===== config.mk =====
export PLATFORM = ihp-sg13g2
export DESIGN_NAME = midi_rx
export DESIGN_NICKNAME = d
export VERILOG_FILES = /design/src/rtl/midi_rx.sv
export SDC_FILE = /design/constraint.sdc
export NUM_CORES = 1
export LEC_CHECK = 0
export ABC_AREA = 1
export BUFFER_PORTS_ARGS = -buffer_cell sg13g2_buf_2
export CELL_PAD_IN_SITES_DETAIL_PLACEMENT = 1
export CELL_PAD_IN_SITES_GLOBAL_PLACEMENT = 1
export CORE_ASPECT_RATIO = 1.25
export CORE_MARGIN = 20
export CORE_UTILIZATION = 48
export CTS_CLUSTER_DIAMETER = 200
export CTS_CLUSTER_SIZE = 6
export DETAILED_ROUTE_END_ITERATION = 6
export PLACE_DENSITY = 0.89
export SLEW_MARGIN = 20
export SYNTH_ARGS = -nofsm -noshare
export SYNTH_HDL_FRONTEND = slang
export SYNTH_SLANG_ARGS = --single-unit

===== constraint.sdc =====
create_clock -name clk -period 1.56 [get_ports clk]
set_clock_uncertainty 0.05 [all_clocks]
set_input_delay 0.156 -clock clk [delete_from_list [all_inputs] [get_ports clk]]
set_output_delay 0.156 -clock clk [all_outputs]
set_load 0.005 [all_outputs]

===== src/rtl/midi_rx.sv =====
// MIDI serial receiver: 8N1 deserialiser with mid-bit sampling feeding a small show-ahead FIFO.
// Sticky overrun/framing flags are cleared by the CPU with rx_clr_err.
module midi_rx #(
  parameter int unsigned CLKHZ = 28000000,
  parameter int unsigned BAUD  = 31250,
  parameter int unsigned DEPTH = 4
) (
  input  logic       clk,
  input  logic       reset_n,
  input  logic       midi_in,
  input  logic       rx_rd,
  input  logic       rx_clr_err,
  output logic [7:0] rx_data,
  output logic       rx_empty,
  output logic       rx_full,
  output logic       overrun,
  output logic       frame_err,
  output logic       rx_busy
);

  localparam int unsigned BitClks  = CLKHZ / BAUD;
  localparam int unsigned HalfClks = BitClks / 2;
  localparam int unsigned CntW     = $clog2(BitClks);
  localparam int unsigned AW       = $clog2(DEPTH);

  localparam logic [CntW-1:0] BitLoad  = CntW'(BitClks - 1);
  localparam logic [CntW-1:0] HalfLoad = CntW'(HalfClks - 1);
  localparam logic [CntW-1:0] CntOne   = CntW'(1);
  localparam logic [AW:0]     PtrOne   = (AW + 1)'(1);

  typedef enum logic [2:0] {StIdle, StStart, StData, StStop, StWaitHi} state_e;

  state_e          state_q, state_d;
  logic            sync1_q, rxs_q, rxs_prev_q;
  logic [CntW-1:0] cnt_q, cnt_d;
  logic [2:0]      bit_q, bit_d;
  logic [7:0]      shreg_q, shreg_d;
  logic            push_q, push_d;
  logic [AW:0]     wr_ptr_q, wr_ptr_d, rd_ptr_q, rd_ptr_d;
  logic            overrun_q, overrun_d, frame_err_q, frame_err_d;
  logic [7:0]      mem_q [DEPTH];

  logic cnt_zero, fall_det, start_ok, data_tick, stop_good, stop_bad;
  logic do_pop, do_push, ovr_set;

  assign cnt_zero = (cnt_q == '0);

  // Sync chain presets to 1 so a reset never looks like a falling edge.
  always_ff @(posedge clk or negedge reset_n) begin
    if (!reset_n) begin
      sync1_q    <= 1'b1;
      rxs_q      <= 1'b1;
      rxs_prev_q <= 1'b1;
    end else begin
      sync1_q    <= midi_in;
      rxs_q      <= sync1_q;
      rxs_prev_q <= rxs_q;
    end
  end

  always_ff @(posedge clk or negedge reset_n) begin
    if (!reset_n) state_q <= StIdle;
    else          state_q <= state_d;
  end

  always_comb begin
    state_d = state_q;
    unique case (state_q)
      StIdle:   if (rxs_prev_q && !rxs_q) state_d = StStart;
      StStart:  if (cnt_zero) state_d = rxs_q ? StIdle : StData;
      StData:   if (cnt_zero && bit_q == 3'd7) state_d = StStop;
      StStop:   if (cnt_zero) state_d = rxs_q ? StIdle : StWaitHi;
      StWaitHi: if (rxs_q) state_d = StIdle;
      default:  state_d = StIdle;
    endcase
  end

  always_comb begin
    rx_busy   = (state_q != StIdle);
    fall_det  = 1'b0;
    start_ok  = 1'b0;
    data_tick = 1'b0;
    stop_good = 1'b0;
    stop_bad  = 1'b0;
    unique case (state_q)
      StIdle:  fall_det  = rxs_prev_q & ~rxs_q;
      StStart: start_ok  = cnt_zero & ~rxs_q;
      StData:  data_tick = cnt_zero;
      StStop: begin
        stop_good = cnt_zero & rxs_q;
        stop_bad  = cnt_zero & ~rxs_q;
      end
      default: ;
    endcase
  end

  always_comb begin
    cnt_d   = cnt_q;
    bit_d   = bit_q;
    shreg_d = shreg_q;
    push_d  = stop_good;
    if (fall_det)                  cnt_d = HalfLoad;
    else if (start_ok | data_tick) cnt_d = BitLoad;
    else if (rx_busy && !cnt_zero) cnt_d = cnt_q - CntOne;
    if (start_ok) bit_d = 3'd0;
    if (data_tick) begin
      bit_d   = bit_q + 3'd1;
      shreg_d = {rxs_q, shreg_q[7:1]};
    end
  end

  // A pop frees the slot a simultaneous push needs, so that case never overruns.
  always_comb begin
    rx_empty    = (wr_ptr_q == rd_ptr_q);
    rx_full     = (wr_ptr_q[AW] != rd_ptr_q[AW]) && (wr_ptr_q[AW-1:0] == rd_ptr_q[AW-1:0]);
    do_pop      = rx_rd & ~rx_empty;
    do_push     = push_q & (~rx_full | do_pop);
    ovr_set     = push_q & rx_full & ~do_pop;
    wr_ptr_d    = do_push ? wr_ptr_q + PtrOne : wr_ptr_q;
    rd_ptr_d    = do_pop ? rd_ptr_q + PtrOne : rd_ptr_q;
    overrun_d   = ovr_set | (overrun_q & ~rx_clr_err);
    frame_err_d = stop_bad | (frame_err_q & ~rx_clr_err);
    rx_data     = rx_empty ? 8'h00 : mem_q[rd_ptr_q[AW-1:0]];
  end

  always_ff @(posedge clk or negedge reset_n) begin
    if (!reset_n) begin
      cnt_q       <= '0;
      bit_q       <= 3'd0;
      shreg_q     <= 8'h00;
      push_q      <= 1'b0;
      wr_ptr_q    <= '0;
      rd_ptr_q    <= '0;
      overrun_q   <= 1'b0;
      frame_err_q <= 1'b0;
    end else begin
      cnt_q       <= cnt_d;
      bit_q       <= bit_d;
      shreg_q     <= shreg_d;
      push_q      <= push_d;
      wr_ptr_q    <= wr_ptr_d;
      rd_ptr_q    <= rd_ptr_d;
      overrun_q   <= overrun_d;
      frame_err_q <= frame_err_d;
    end
  end

  always_ff @(posedge clk) begin
    if (do_push) mem_q[wr_ptr_q[AW-1:0]] <= shreg_q;
  end

  assign overrun   = overrun_q;
  assign frame_err = frame_err_q;

endmodule


# [Word-level counts from Yosys, hierarchy flattened]
# Memory sizes are Yosys's and may differ from the RTL's.
# Index checks and enable logic that the tools add are counted.
[word_totals] register_bits=36 inputBits=5 n_memories=1 out_inout_bits=13 wordCells=81 mem_bits_rw=32
[mem_list] name="mem_q" words=4 word_bits=8 rd=1 rd_ports_with_merged_regs=0 wr=1 line_no="41" source="logic [7:0] mem_q [DEPTH];"
[classes] n_bitwise=18 mux=21 n_addsub=4 n_eq_ne=13 reduce_logical=12
[op_table] operator="$mux 10" n=3
[op_table] operator="$mux 3" n=8
[op_table] operator="$pmux 3 s5" n=1
[op_table] operator="$logic_not 10->1" n=1
[op_table] operator="$ne 2x2->1 const B" n=5
[op_table] operator="$sub 10x1->10 const B" n=1
[op_table] operator="$add 3x1->3 const B" n=3
[op_table] operator="$and 1x1->1" n=9
[op_table] operator="$mux 8" n=1
[op_table] operator="$mux 1" n=7
[op_table] operator="$eq 3x2->1 const B" n=2
[op_table] operator="$eq 3x3->1 const B" n=2
[op_table] operator="$reduce_bool 3->1" n=2
[op_table] operator="$not 1->1" n=5
[op_table] operator="$reduce_and 5->1" n=1
[op_table] operator="$logic_and 1x1->1" n=4
[op_table] operator="$or 1x1->1" n=4
[op_table] operator="$eq 3x1->1 const B" n=1
[op_table] operator="$eq 3x3->1" n=1
[op_table] operator="$logic_not 3->1" n=1
[op_table] operator="$eq 2x2->1" n=1
[op_table] operator="$logic_not 1->1" n=2
[op_table] operator="$mux 2" n=1
[op_table] operator="$reduce_bool 2->1" n=1
[op_table] operator="$ne 1x1->1" n=1

# [Longest topological paths before layout]
# Gate-level depths: netlist of the first run.
[depth] word_depth=7 depth_mapped=11 mapped_depth_nobuf=9

# [Worst setup path after synthesis of the first run]
# No wires, ideal clock.
[synth_timing] kind="flip-flop to flip-flop" startpoint="register cnt_q[0]" endpoint="register shreg_q[4]" period_less_slack_ps=1333 setup_slack_ps=227 path_buffers=2 required_time_ps=1383 arrival_ps=1156 setup_time_ps=127 path_stages_with_launch=10 cell_sequence="dfrbpq_1 -> nor2_2 -> nand4_1 -> nor3_2 -> nand4_1 -> buf_4 -> nor2_2 -> buf_8 -> nand2_1 -> o21ai_1"
[synth_between] elab_chain_cells=2
[synth_rtl] element="from (decl)" line_no="35" source="logic [CntW-1:0] cnt_q, cnt_d;"
[synth_rtl] element="from (signal assigned)" line_no="137" source="cnt_q <= cnt_d;"
[synth_rtl] element="$logic_not 10->1" line_no="46" source="assign cnt_zero = (cnt_q == '0);"
[synth_rtl] element="$mux 1" line_no="85" source="unique case (state_q)"
[synth_rtl] element="to (signal assigned)" line_no="139" source="shreg_q <= shreg_d;"
[synth_rtl] element="to (decl)" line_no="37" source="logic [7:0] shreg_q, shreg_d;"
# Every way passes these cells.
# A chain may end at the register's enable or synchronous reset.

# [Worst setup path after layout of the first run]
[layout_timing] startpoint="register rd_ptr_q[0]" endpoint="output rx_data[2]"
[layout_between] elab_chain_cells=2 word_cells_on_any_way=3 classes_between="1 x eq/ne; 1 x mux; 1 x memory"
[layout_rtl] element="from (decl)" line_no="39" source="logic [AW:0] wr_ptr_q, wr_ptr_d, rd_ptr_q, rd_ptr_d;"
[layout_rtl] element="from (signal assigned)" line_no="142" source="rd_ptr_q <= rd_ptr_d;"
[layout_rtl] element="$mem_v2 4x8 / $eq 3x3->1 (equally long branches)"
[layout_rtl] element="$mux 8 *" line_no="123" source="rx_data = rx_empty ? 8'h00 : mem_q[rd_ptr_q[AW-1:0]];"
[layout_rtl] element="to (decl)" line_no="13" source="output logic [7:0] rx_data,"
# Every way passes the cells marked *; elsewhere a longest branch is shown, timed or not.

==> flow_metrics.py, run 1 <==
metrics = {
    "drt": {
        "vias": 2684,
        "route.detailed.drc": 0,
        "drt_wl_total_mm": 11.17,
        "drtPass1Iterations": 4,
        "viasPerCell": 5.822,
        "dr.first_iter.drc_count": 105,
        "ant_nets": 0,
        "wl_per_cell_um": 24.23,
    },
    "setup_path": {
        "cp_max_fo": 8,
        "cp_cell_sequence": "buf_8 -> buf_4 -> buf_4 -> o21ai_1 -> a21oi_1 -> a221oi_1 -> nor2_1 -> buf_2",
        "critPathMostFrequentCell": "buf_4",
        "cp_slowest_stage_delay_ps": 210,
        "crit_type": "reg -> out",
        "r2r_setup_slack_ps": 110,
        "cp_slowest_cell": "dfrbpq_1",
        "cp-end-kind": "output port",
        "cp-start-kind": "register",
        "cp.required_ps": 1350,
        "arrival_ps": 1280,
    },
    "synth": {
        "syn_area_per_cell_sq_um": 16.22,
        "ys_seq_area_frac": 0.5786,
        "synthFlopType": "dfrbpq_1",
        "synth_seq_cells": 68,
        "synthCells": 355,
        "ys_warn_count": 1,
        "netlist_area_sq_mm": 0.005757,
        "synth_cell_types": 26,
    },
    "sta": {
        "layout_setup_ws_ps": 74.66,
        "whs_ps": 23.11,
        "fmax_ghz": 0.6732,
        "period_needed_ps": 1485,
        "slew_viol_final": 0,
        "worst_pin_slew_ps": 233.5,
        "fin_crit_sh": 0.9521,
        "drv_fanout": 1,
        "relSlewSlack": 0.9069,
        "finalHoldViolCount": 0,
        "setup_viol": 0,
    },
    "hold_path": {
        "hold_path_class": "in -> reg",
    },
    "clock_tree": {
        "clock_sinks": 68,
        "clk-insertion-delay-late_ps": 330,
        "cts_root_buf": "buf_4",
        "clockBufferDepth": 2,
        "htree_num_levels": 4,
        "cts.clk_slew.worst_paths_ps": 30,
        "cts_tree": "done",
        "cts-buffers-inserted": 17,
    },
    "placement": {
        "portBuffers": 17,
        "gp_congestion": 0.5027,
        "dpl.hpwl_mm": 7.844,
        "dp_slack_ps": 41.23,
    },
    "pwr": {
        "cellPowerDensity_mw_per_mm2": 719.6,
        "leakage_nw": 264.9,
        "ir_drop_uv": 7362,
        "power_w": 0.004976,
    },
    "finish": {
        "synthToLayoutAreaGrowth_pct": 20.11,
        "antennaDiodeCount": 0,
        "nNetsFinal": 456,
        "multiInputGateArea_sq_mm": 0.002101,
        "fillers": 768,
        "mostFrequentLayoutCell": "dfrbpq_1",
        "seqCellArea_sq_mm": 0.003331,
        "drive_gt1_frac": 0.1410,
        "mostFrequentLayoutCells": "dfrbpq_1 (68), nand2_1 (64), o21ai_1 (57)",
    },
    "floorplan": {
        "io_pins": 18,
        "fp.dieW_um": 138.0,
        "initial_core_util": 0.5042,
        "die-area_sq_mm": 0.02241,
        "die_h_um": 162.4,
        "row_count": 31,
        "coreArea_sq_mm": 0.01142,
        "n_tap_cell": 0,
    },
    "global_routing": {
        "grt_max_degree": 17,
        "grt_usage": 0.06836,
        "first_global_vias": 2769,
        "grt_first_pass_wirelength_mm": 17.24,
        "overflow": 0,
        "grt_antenna_before_repair": 0,
    },
    "outcome": {
        "status": "finished with violations",
        "violations": "max-fanout violations",
    },
    "job": {
        "maxCapViolations": 0,
    },
}
==> state kept, by name, summed over array words and instances, names as in the netlist, 3 cells and up <==
| signal | flops |
|---|---|
| mem_q | 32 |
| cnt_q | 10 |
| shreg_q | 8 |
| bit_q | 3 |
| rd_ptr_q | 3 |
| state_q | 3 |
| wr_ptr_q | 3 |
==> cell families after synthesis <==
| logic type | Yosys count | synth area share |
|---|---|---|
| other | 1 | 0.001261 |
| and+or+nand+nor | 140 | 0.1986 |
| xor gates and xnor gates | 11 | 0.02773 |
| DFF | 68 | 0.5786 |
| buffers and inverters | 55 | 0.05957 |
| AOI/OAI and AO/OA | 80 | 0.1343 |
==> worst max-delay path: cells and delay by family, from the launching register on <==
kind / cells / cell delay, ps
buffers and inverters: 4 / 420
AOI/OAI and AO/OA: 3 / 250
DFF: 1 / 210
and+or+nand+nor: 1 / 70
==> where the power goes <==
part | internal [W] | switching (W)
sequential | 0.00259 | 0.0000927
clock | 0.000795 | 0.000510
combinational | 0.000397 | 0.000588
==> metal layers <==
layer | GRT usage | routed length [um]
Metal5 | 0 | 29
Metal2 | 0.2018 | 7021
Metal4 | 0 | 209
Metal3 | 0.08736 | 3912
==> cells in the mapped netlist (all sizes together) (2+ instances only) <==
| cell | number | share of area |
|---|---|---|
| xnor2 | 10 | 0.025 |
| nand2b | 6 | 0.0095 |
| o21ai | 57 | 0.090 |
| a21oi | 14 | 0.022 |
| dfrbpq | 68 | 0.58 |
| buf | 11 | 0.018 |
| nand4 | 2 | 0.0038 |
| nand3 | 17 | 0.027 |
| a221oi | 8 | 0.020 |
| nor2b | 7 | 0.011 |
| nor2 | 24 | 0.033 |
| nand2 | 71 | 0.091 |
| inv | 44 | 0.042 |
| nor3 | 9 | 0.015 |
==> cell type report <==
type                       count  area share
clock inverter                12    0.009446
multi-input combinational    231      0.3039
timing repair buffer          57     0.08003
inverter                      44     0.03464
sequential                    68      0.4818
tie                           32     0.03359
clock buffer                  17     0.05668
==> through the flow <==
stage | util | area (sq um) | std cells | setup TNS [ps]
3_3_place_gp | 0.5481 | 6258 | 419 | 0
5_1_grt | 0.6056 | 6915 | 461 | -147.9
4_1_cts | 0.5929 | 6770 | 451 | 0
3_5_place_dp | 0.5481 | 6258 | 419 | 0
2_1_floorplan | - | 5982 | 386 | 0
6_report | 0.6056 | 6915 | 461 | 0
==> what timing repair did <==
item / CTS / global route
setup buffers: 0 / 10
pin swaps: 0 / 2
endpoints found under the setup margin: 5 / 49
hold endpoints to repair: 3 / 0
hold buffers: 3 / 0
resized for setup: 3 / 17
==> final timing paths <==
kind / from / endpoint / cells past startpoint
worst max-delay path: rd_ptr_q[0] / rx_data[2] / 8
max in group asynchronous: reset_n / shreg_q[4] / 4
worst max register to register: cnt_q[0] / cnt_q[3] / 10
min in group asynchronous: reset_n / sync1_q / 2
worst min register to register: sync1_q / rxs_q / 0
worst min-delay path: rx_rd / rd_ptr_q[0] / 3
Power figures use the tool's default switching activity.
==> inputs of run 2 (changes only) <==
--- a/config.mk
+++ b/config.mk
@@ -7,15 +7,16 @@
 export LEC_CHECK = 0
 export ABC_AREA = 1
 export BUFFER_PORTS_ARGS = -buffer_cell sg13g2_buf_2
-export CELL_PAD_IN_SITES_DETAIL_PLACEMENT = 1
-export CELL_PAD_IN_SITES_GLOBAL_PLACEMENT = 1
+export CELL_PAD_IN_SITES_DETAIL_PLACEMENT = 2
+export CELL_PAD_IN_SITES_GLOBAL_PLACEMENT = 2
 export CORE_ASPECT_RATIO = 1.25
 export CORE_MARGIN = 20
-export CORE_UTILIZATION = 48
+export CORE_UTILIZATION = 41
+export CTS_BUF_LIST = sg13g2_buf_4
 export CTS_CLUSTER_DIAMETER = 200
 export CTS_CLUSTER_SIZE = 6
 export DETAILED_ROUTE_END_ITERATION = 6
-export PLACE_DENSITY = 0.89
+export PLACE_DENSITY = 0.9
 export SLEW_MARGIN = 20
 export SYNTH_ARGS = -nofsm -noshare
 export SYNTH_HDL_FRONTEND = slang
==> flow_metrics.py, run 2 (synthesis gave the netlist of run 1 again) <==
metrics = {
    "hold_path": {
        "holdPathStages": 3,
        "holdPathEnd": "frame_err",
        "hold_path_class": "in -> reg",
        "hold_start": "rx_clr_err",
    },
    "clock_tree": {
        "clk-insertion-delay-late_ps": 290,
        "htree_num_levels": 4,
        "cts-buffers-inserted": 17,
        "cts.clk_slew.worst_paths_ps": 50,
        "clock_sinks": 68,
        "clockBufferDepth": 2,
        "cts_tree": "done",
        "cts_root_buf": "buf_4",
    },
    "setup_path": {
        "critPathMostFrequentCell": "nand3_1",
        "cp_max_fo": 6,
        "r2r_setup_slack_ps": -4,
        "cp_cell_sequence": "nor2_2 -> nand4_1 -> nor3_2 -> buf_2 -> nand3_1 -> nor2_2 -> nand2_2 -> buf_1 -> nand3_1 -> nand3_1",
        "r2r-end": "cnt_q[0]",
        "worst-r2r-cell-count": 10,
        "cp_slowest_cell": "dfrbpq_1",
        "crit_path_start": "cnt_q[0]",
        "cp_slowest_stage_delay_ps": 220,
        "r2r_start": "cnt_q[0]",
        "cp-end-kind": "register",
        "cp-start-kind": "register",
        "cp.required_ps": 1670,
        "crit_type": "reg -> reg",
        "arrival_ps": 1670,
    },
    "placement": {
        "dpl.hpwl_mm": 8.294,
        "dp_slack_ps": -42.11,
        "portBuffers": 17,
        "gp_congestion": 0.4894,
    },
    "floorplan": {
        "initial_core_util": 0.4242,
        "row_count": 34,
        "fp.dieW_um": 146.0,
        "io_pins": 18,
        "coreArea_sq_mm": 0.01357,
        "n_tap_cell": 0,
        "die-area_sq_mm": 0.02518,
        "die_h_um": 172.5,
    },
    "sta": {
        "layout_setup_ws_ps": -3.680,
        "fin_crit_sh": 1.002,
        "finalHoldViolCount": 0,
        "worst_pin_slew_ps": 241.4,
        "setup_viol": 1,
        "whs_ps": 31.66,
        "fmax_ghz": 0.6395,
        "rsz0062_at_grt": "true",
        "drv_fanout": 1,
        "period_needed_ps": 1564,
        "relSlewSlack": 0.9037,
        "slew_viol_final": 0,
    },
    "drt": {
        "route.detailed.drc": 0,
        "vias": 2729,
        "drt-metal2-wl_mm": 8.228,
        "wl_metal3_mm": 4.384,
        "wl_per_cell_um": 27.51,
        "viasPerCell": 5.856,
        "ant_nets": 0,
        "drt_wl_total_mm": 12.82,
        "drtPass1Iterations": 4,
        "dr.first_iter.drc_count": 79,
        "route.metal4.wl_um": 209,
    },
    "pwr": {
        "pwr-share-seq": 0.585,
        "ir_drop_uv": 4128,
        "intPower_w": 0.003409,
        "power_frac_comb": 0.227,
        "cellPowerDensity_mw_per_mm2": 681.7,
        "switchingPower_w": 0.001200,
        "leakage_nw": 443.3,
        "swShare": 0.2604,
        "p_clk_frac": 0.189,
    },
    "finish": {
        "mostFrequentLayoutCell": "dfrbpq_1",
        "final_util": 0.4983,
        "drive_gt1_frac": 0.1288,
        "nNetsFinal": 461,
        "largest_reg_flops": 32,
        "mostFrequentLayoutCells": "dfrbpq_1 (67), nand2_1 (66), o21ai_1 (57)",
        "synthToLayoutAreaGrowth_pct": 17.46,
        "antennaDiodeCount": 0,
    },
    "global_routing": {
        "overflow": 0,
        "grt_first_pass_wirelength_mm": 18.84,
        "grtUsagemetal4": 0,
        "grt_usage": 0.06750,
        "gr-usage-metal3": 0.08486,
        "first_global_vias": 2824,
        "busiest_layer": "Metal2",
        "grtUsagemetal2": 0.2023,
        "grt_max_degree": 17,
        "grt_antenna_before_repair": 0,
    },
    "outcome": {
        "violations": "max-fanout violations, negative setup slack",
        "status": "finished with violations",
    },
    "job": {
        "maxCapViolations": 0,
    },
}
run 2: layout make-up:
| type | count | area (sq um) |
|---|---|---|
| flip-flops and latches | 68 | 3333 |
| tie cells | 32 | 232.2 |
| inverters | 44 | 239.5 |
| clock inverters | 12 | 65.32 |
| clock buffers | 17 | 246.8 |
| fillers | 885 | 6809 |
| multi-input cells | 231 | 2101 |
| repair buffers | 62 | 544.3 |
run 2: power by group through the flow:
stage	Combinational (W)	Clock (W)	Sequential [W]
after floorplan	0.000627	0	0.00268
after global placement	0.000890	0	0.00270
after detailed placement	0.000934	0	0.00271
after CTS	0.000966	0.000873	0.00269
after global routing	0.00118	0.000964	0.00271
final	0.00105	0.000869	0.00269
run 2: timing repair:
item	4_1_cts	5_1_grt
gates cloned	0	0
pin swaps	1	8
setup endpoints to repair	19	49
setup buffers	2	15
hold buffers	1	1
endpoints found under the hold margin	1	2
resized for setup	5	15
run 2: per-stage QoR:
step | instance area (sq um) | std cells | setup TNS (ps) | power (W)
finish | 6762 | 466 | -3.680 | 0.004610
global route | 6762 | 466 | -2565 | 0.004850
CTS | 6583 | 450 | 0 | 0.004526
detailed placement | 6225 | 418 | -181.6 | 0.003642
global placement | 6225 | 418 | 0 | 0.003588
floorplan | 5982 | 386 | 0 | 0.003307
run 2: layer usage:
layer / vias to the layer above / part of all wire
Metal2: 1282 / 0.64
Metal1: 1409 / -
Metal4: 0 / 0.016
Metal5: - / 0
Metal3: 38 / 0.34
run 2: critical path, delay by kind of cell, from the launching register on:
family	cells	cell delay, ps
simple gates	8	930
buf+inv	2	240
flops	1	220
run 2: worst max path at each step:
stage	to	slack, ps
floorplan	shreg_q[4]	230
global placement	cnt_q[1]	110
detailed placement	cnt_q[3]	-40
CTS	cnt_q[3]	20
global route	cnt_q[0]	-130
finish	cnt_q[0]	-4
==> inputs of run 3 (changes only) <==
--- a/config.mk
+++ b/config.mk
@@ -5,17 +5,17 @@
 export SDC_FILE = /design/constraint.sdc
 export NUM_CORES = 1
 export LEC_CHECK = 0
-export ABC_AREA = 1
 export BUFFER_PORTS_ARGS = -buffer_cell sg13g2_buf_2
 export CELL_PAD_IN_SITES_DETAIL_PLACEMENT = 2
 export CELL_PAD_IN_SITES_GLOBAL_PLACEMENT = 2
-export CORE_ASPECT_RATIO = 1.25
+export CORE_ASPECT_RATIO = 0.7
 export CORE_MARGIN = 20
-export CORE_UTILIZATION = 41
+export CORE_UTILIZATION = 45
 export CTS_BUF_LIST = sg13g2_buf_4
 export CTS_CLUSTER_DIAMETER = 200
 export CTS_CLUSTER_SIZE = 6
 export DETAILED_ROUTE_END_ITERATION = 6
+export GPL_TIMING_DRIVEN = 0
 export PLACE_DENSITY = 0.9
 export SLEW_MARGIN = 20
 export SYNTH_ARGS = -nofsm -noshare
==> flow_metrics.py, run 3 <==
metrics = {
    "outcome": {
        "status": "finished with violations",
        "violations": "max-fanout violations",
    },
    "placement": {
        "dpl.hpwl_mm": 7.363,
        "placed_cells": 323,
        "gp_congestion": 0.4685,
        "portBuffers": 17,
        "dp_slack_ps": -69.65,
    },
    "pwr": {
        "swShare": 0.2156,
        "power_frac_comb": 0.206,
        "switchingPower_w": 0.0009704,
        "p_clk_frac": 0.191,
        "ir_drop_uv": 11250,
        "pwr-share-seq": 0.603,
        "leakage_nw": 379.0,
        "cellPowerDensity_mw_per_mm2": 665.7,
        "intPower_w": 0.003529,
    },
    "sta": {
        "period_needed_ps": 1485,
        "fin_crit_sh": 0.9519,
        "rsz0062_at_grt": "true",
        "worst_pin_slew_ps": 294.7,
        "setup_viol": 0,
        "layout_setup_ws_ps": 75.06,
        "fmax_ghz": 0.6734,
        "finalHoldViolCount": 0,
        "relSlewSlack": 0.8825,
        "slew_viol_final": 0,
        "drv_fanout": 1,
    },
    "global_routing": {
        "grt_antenna_before_repair": 0,
        "grt_usage": 0.06564,
        "first_global_vias": 2513,
        "grt_max_degree": 17,
        "overflow": 0,
        "grt_first_pass_wirelength_mm": 17.27,
    },
    "finish": {
        "antennaDiodeCount": 0,
        "drive_gt1_frac": 0.1385,
        "fin_cells": 361,
        "mostFrequentLayoutCells": "dfrbpq_1 (67), mux2_1 (46), tiehi (32)",
        "largest_reg_flops": 32,
        "mostFrequentLayoutCell": "dfrbpq_1",
        "nNetsFinal": 356,
        "synthToLayoutAreaGrowth_pct": 15.46,
    },
    "hold_path": {
        "hold_path_class": "in -> reg",
    },
    "synth": {
        "netlist_area_sq_mm": 0.005855,
        "synth_mux_area_frac": 0.1946,
        "ys_warn_count": 1,
        "synth_xor_area_frac": 0.02231,
        "syn_area_per_cell_sq_um": 22.52,
        "synthCells": 260,
        "synth_top_area_frac": 0.5689,
        "synth_compound_area_frac": 0.03502,
        "synthFlopType": "dfrbpq_1",
        "synth_commonest_cells": "dfrbpq_1 (68), mux2_1 (46), nand3_1 (16), inv_1 (13), nand2_1 (12)",
        "synth_comb_area_leader": "multiplexers",
        "yosysMostFrequentCell": "dfrbpq_1",
        "synth_area_leader_cell": "dfrbpq_1",
        "ys_top_cells_by_area": "dfrbpq_1 (57%), mux2_1 (14%), mux4_1 (5.2%), nand3_1 (2.5%), xnor2_1 (1.7%)",
        "synth_cell_types": 31,
        "synth_simple_gate_area_frac": 0.1413,
        "synth_seq_cells": 68,
        "ys_seq_area_frac": 0.5689,
    },
    "drt": {
        "drtPass1Iterations": 4,
        "vias": 2183,
        "route.detailed.drc": 0,
        "ant_nets": 0,
        "dr.first_iter.drc_count": 106,
        "drt_wl_total_mm": 10.98,
        "viasPerCell": 6.047,
        "wl_per_cell_um": 30.40,
    },
    "clock_tree": {
        "cts-buffers-inserted": 17,
        "cts_tree": "done",
        "clk-insertion-delay-late_ps": 280,
        "cts_root_buf": "buf_4",
        "clockBufferDepth": 2,
        "clock_sinks": 68,
        "cts.clk_slew.worst_paths_ps": 40,
        "htree_num_levels": 4,
    },
    "floorplan": {
        "io_pins": 18,
        "row_count": 24,
        "n_tap_cell": 0,
        "fp.dieW_um": 176.3,
        "coreArea_sq_mm": 0.01232,
        "die_h_um": 135.4,
        "initial_core_util": 0.4751,
        "die-area_sq_mm": 0.02388,
    },
    "setup_path": {
        "cp_max_fo": 8,
        "cp.required_ps": 1680,
        "cp-start-kind": "register",
        "crit_type": "reg -> reg",
        "cp-end-kind": "register",
        "arrival_ps": 1600,
    },
    "job": {
        "maxCapViolations": 0,
    },
}
-- run 3: metrics by stage --
stage / util / setup TNS (ps) / hold WS [ps] / instance area [sq um] / power, W
global placement: 0.5059 / 0 / 134.1 / 6234 / 0.003554
detailed placement: 0.5147 / -590.2 / 144.1 / 6343 / 0.003609
CTS: 0.5448 / 0 / 6.132 / 6713 / 0.004486
finish: 0.5486 / 0 / 23.37 / 6760 / 0.004500
global route: 0.5486 / -167.3 / 7.201 / 6760 / 0.004689
floorplan: - / 0 / 133.6 / 6080 / 0.003389
-- run 3: final cells by class --
class                           instances  area [sq um]
Buffer                                 12         143.3
Clock buffer                           17         246.8
Clock inverter                         12         65.32
Fill cell                             708          5563
Inverter                               13         70.76
Multi-Input combinational cell        166          2302
Sequential cell                        68          3333
Tie cell                               32         232.2
Timing Repair Buffer                   41         366.5
-- run 3: routing by layer --
layer,vias up,global-route usage,wire (um)
Metal2,1027,0.1584,5865
Metal4,0,0,18
Metal1,1150,-,-
Metal5,-,0,0
Metal3,6,0.1103,5092
-- run 3: kinds of logic (layout without fill, tap and decap cells) --
| kind of cell | count (synthesis) | count (layout) |
|---|---|---|
| simple gates | 83 | 83 |
| flops | 68 | 68 |
| mux | 54 | 54 |
| buf+inv | 25 | 95 |
| compound gates | 20 | 20 |
| xor+xnor | 9 | 9 |
| other cells | 1 | 32 |
-- run 3: power groups by stage --
stage | combinational (W) | sequential [W] | clock (W)
after floorplan | 0.000676 | 0.00271 | 0
after global placement | 0.000822 | 0.00273 | 0
after detailed placement | 0.000867 | 0.00274 | 0
after CTS | 0.000899 | 0.00271 | 0.000874
after global routing | 0.00101 | 0.00273 | 0.000947
final | 0.000927 | 0.00272 | 0.000858
-- run 3: critical path, cell delays in order (launching register included) --
cell and delay [ps]:
dfrbpq_1 170, buf_1 90, buf_1 150, nor2_1 240
nand2_1 180, nor2_2 110, buf_2 190, mux2_1 190
-- run 3: worst paths after layout --
check                                start          end  slack, ps  depth (start not counted)
worst min-delay path            rx_clr_err      overrun         20                          3
worst min register to register     sync1_q        rxs_q        160                          0
min in group asynchronous          reset_n  wr_ptr_q[1]        230                          2
worst max register to register  state_q[0]   shreg_q[1]         80                          7
max in group asynchronous          reset_n    frame_err        870                          3
worst max-delay path            state_q[0]   shreg_q[1]         80                          7
-- run 3: what timing repair did --
item / CTS / global route
resized for setup: 4 / 4
setup endpoints to repair: 23 / 19
hold buffers: 1 / 0
setup buffers: 4 / 4
cloned: 0 / 0
hold endpoints to repair: 1 / 0
pin swaps: 3 / 4
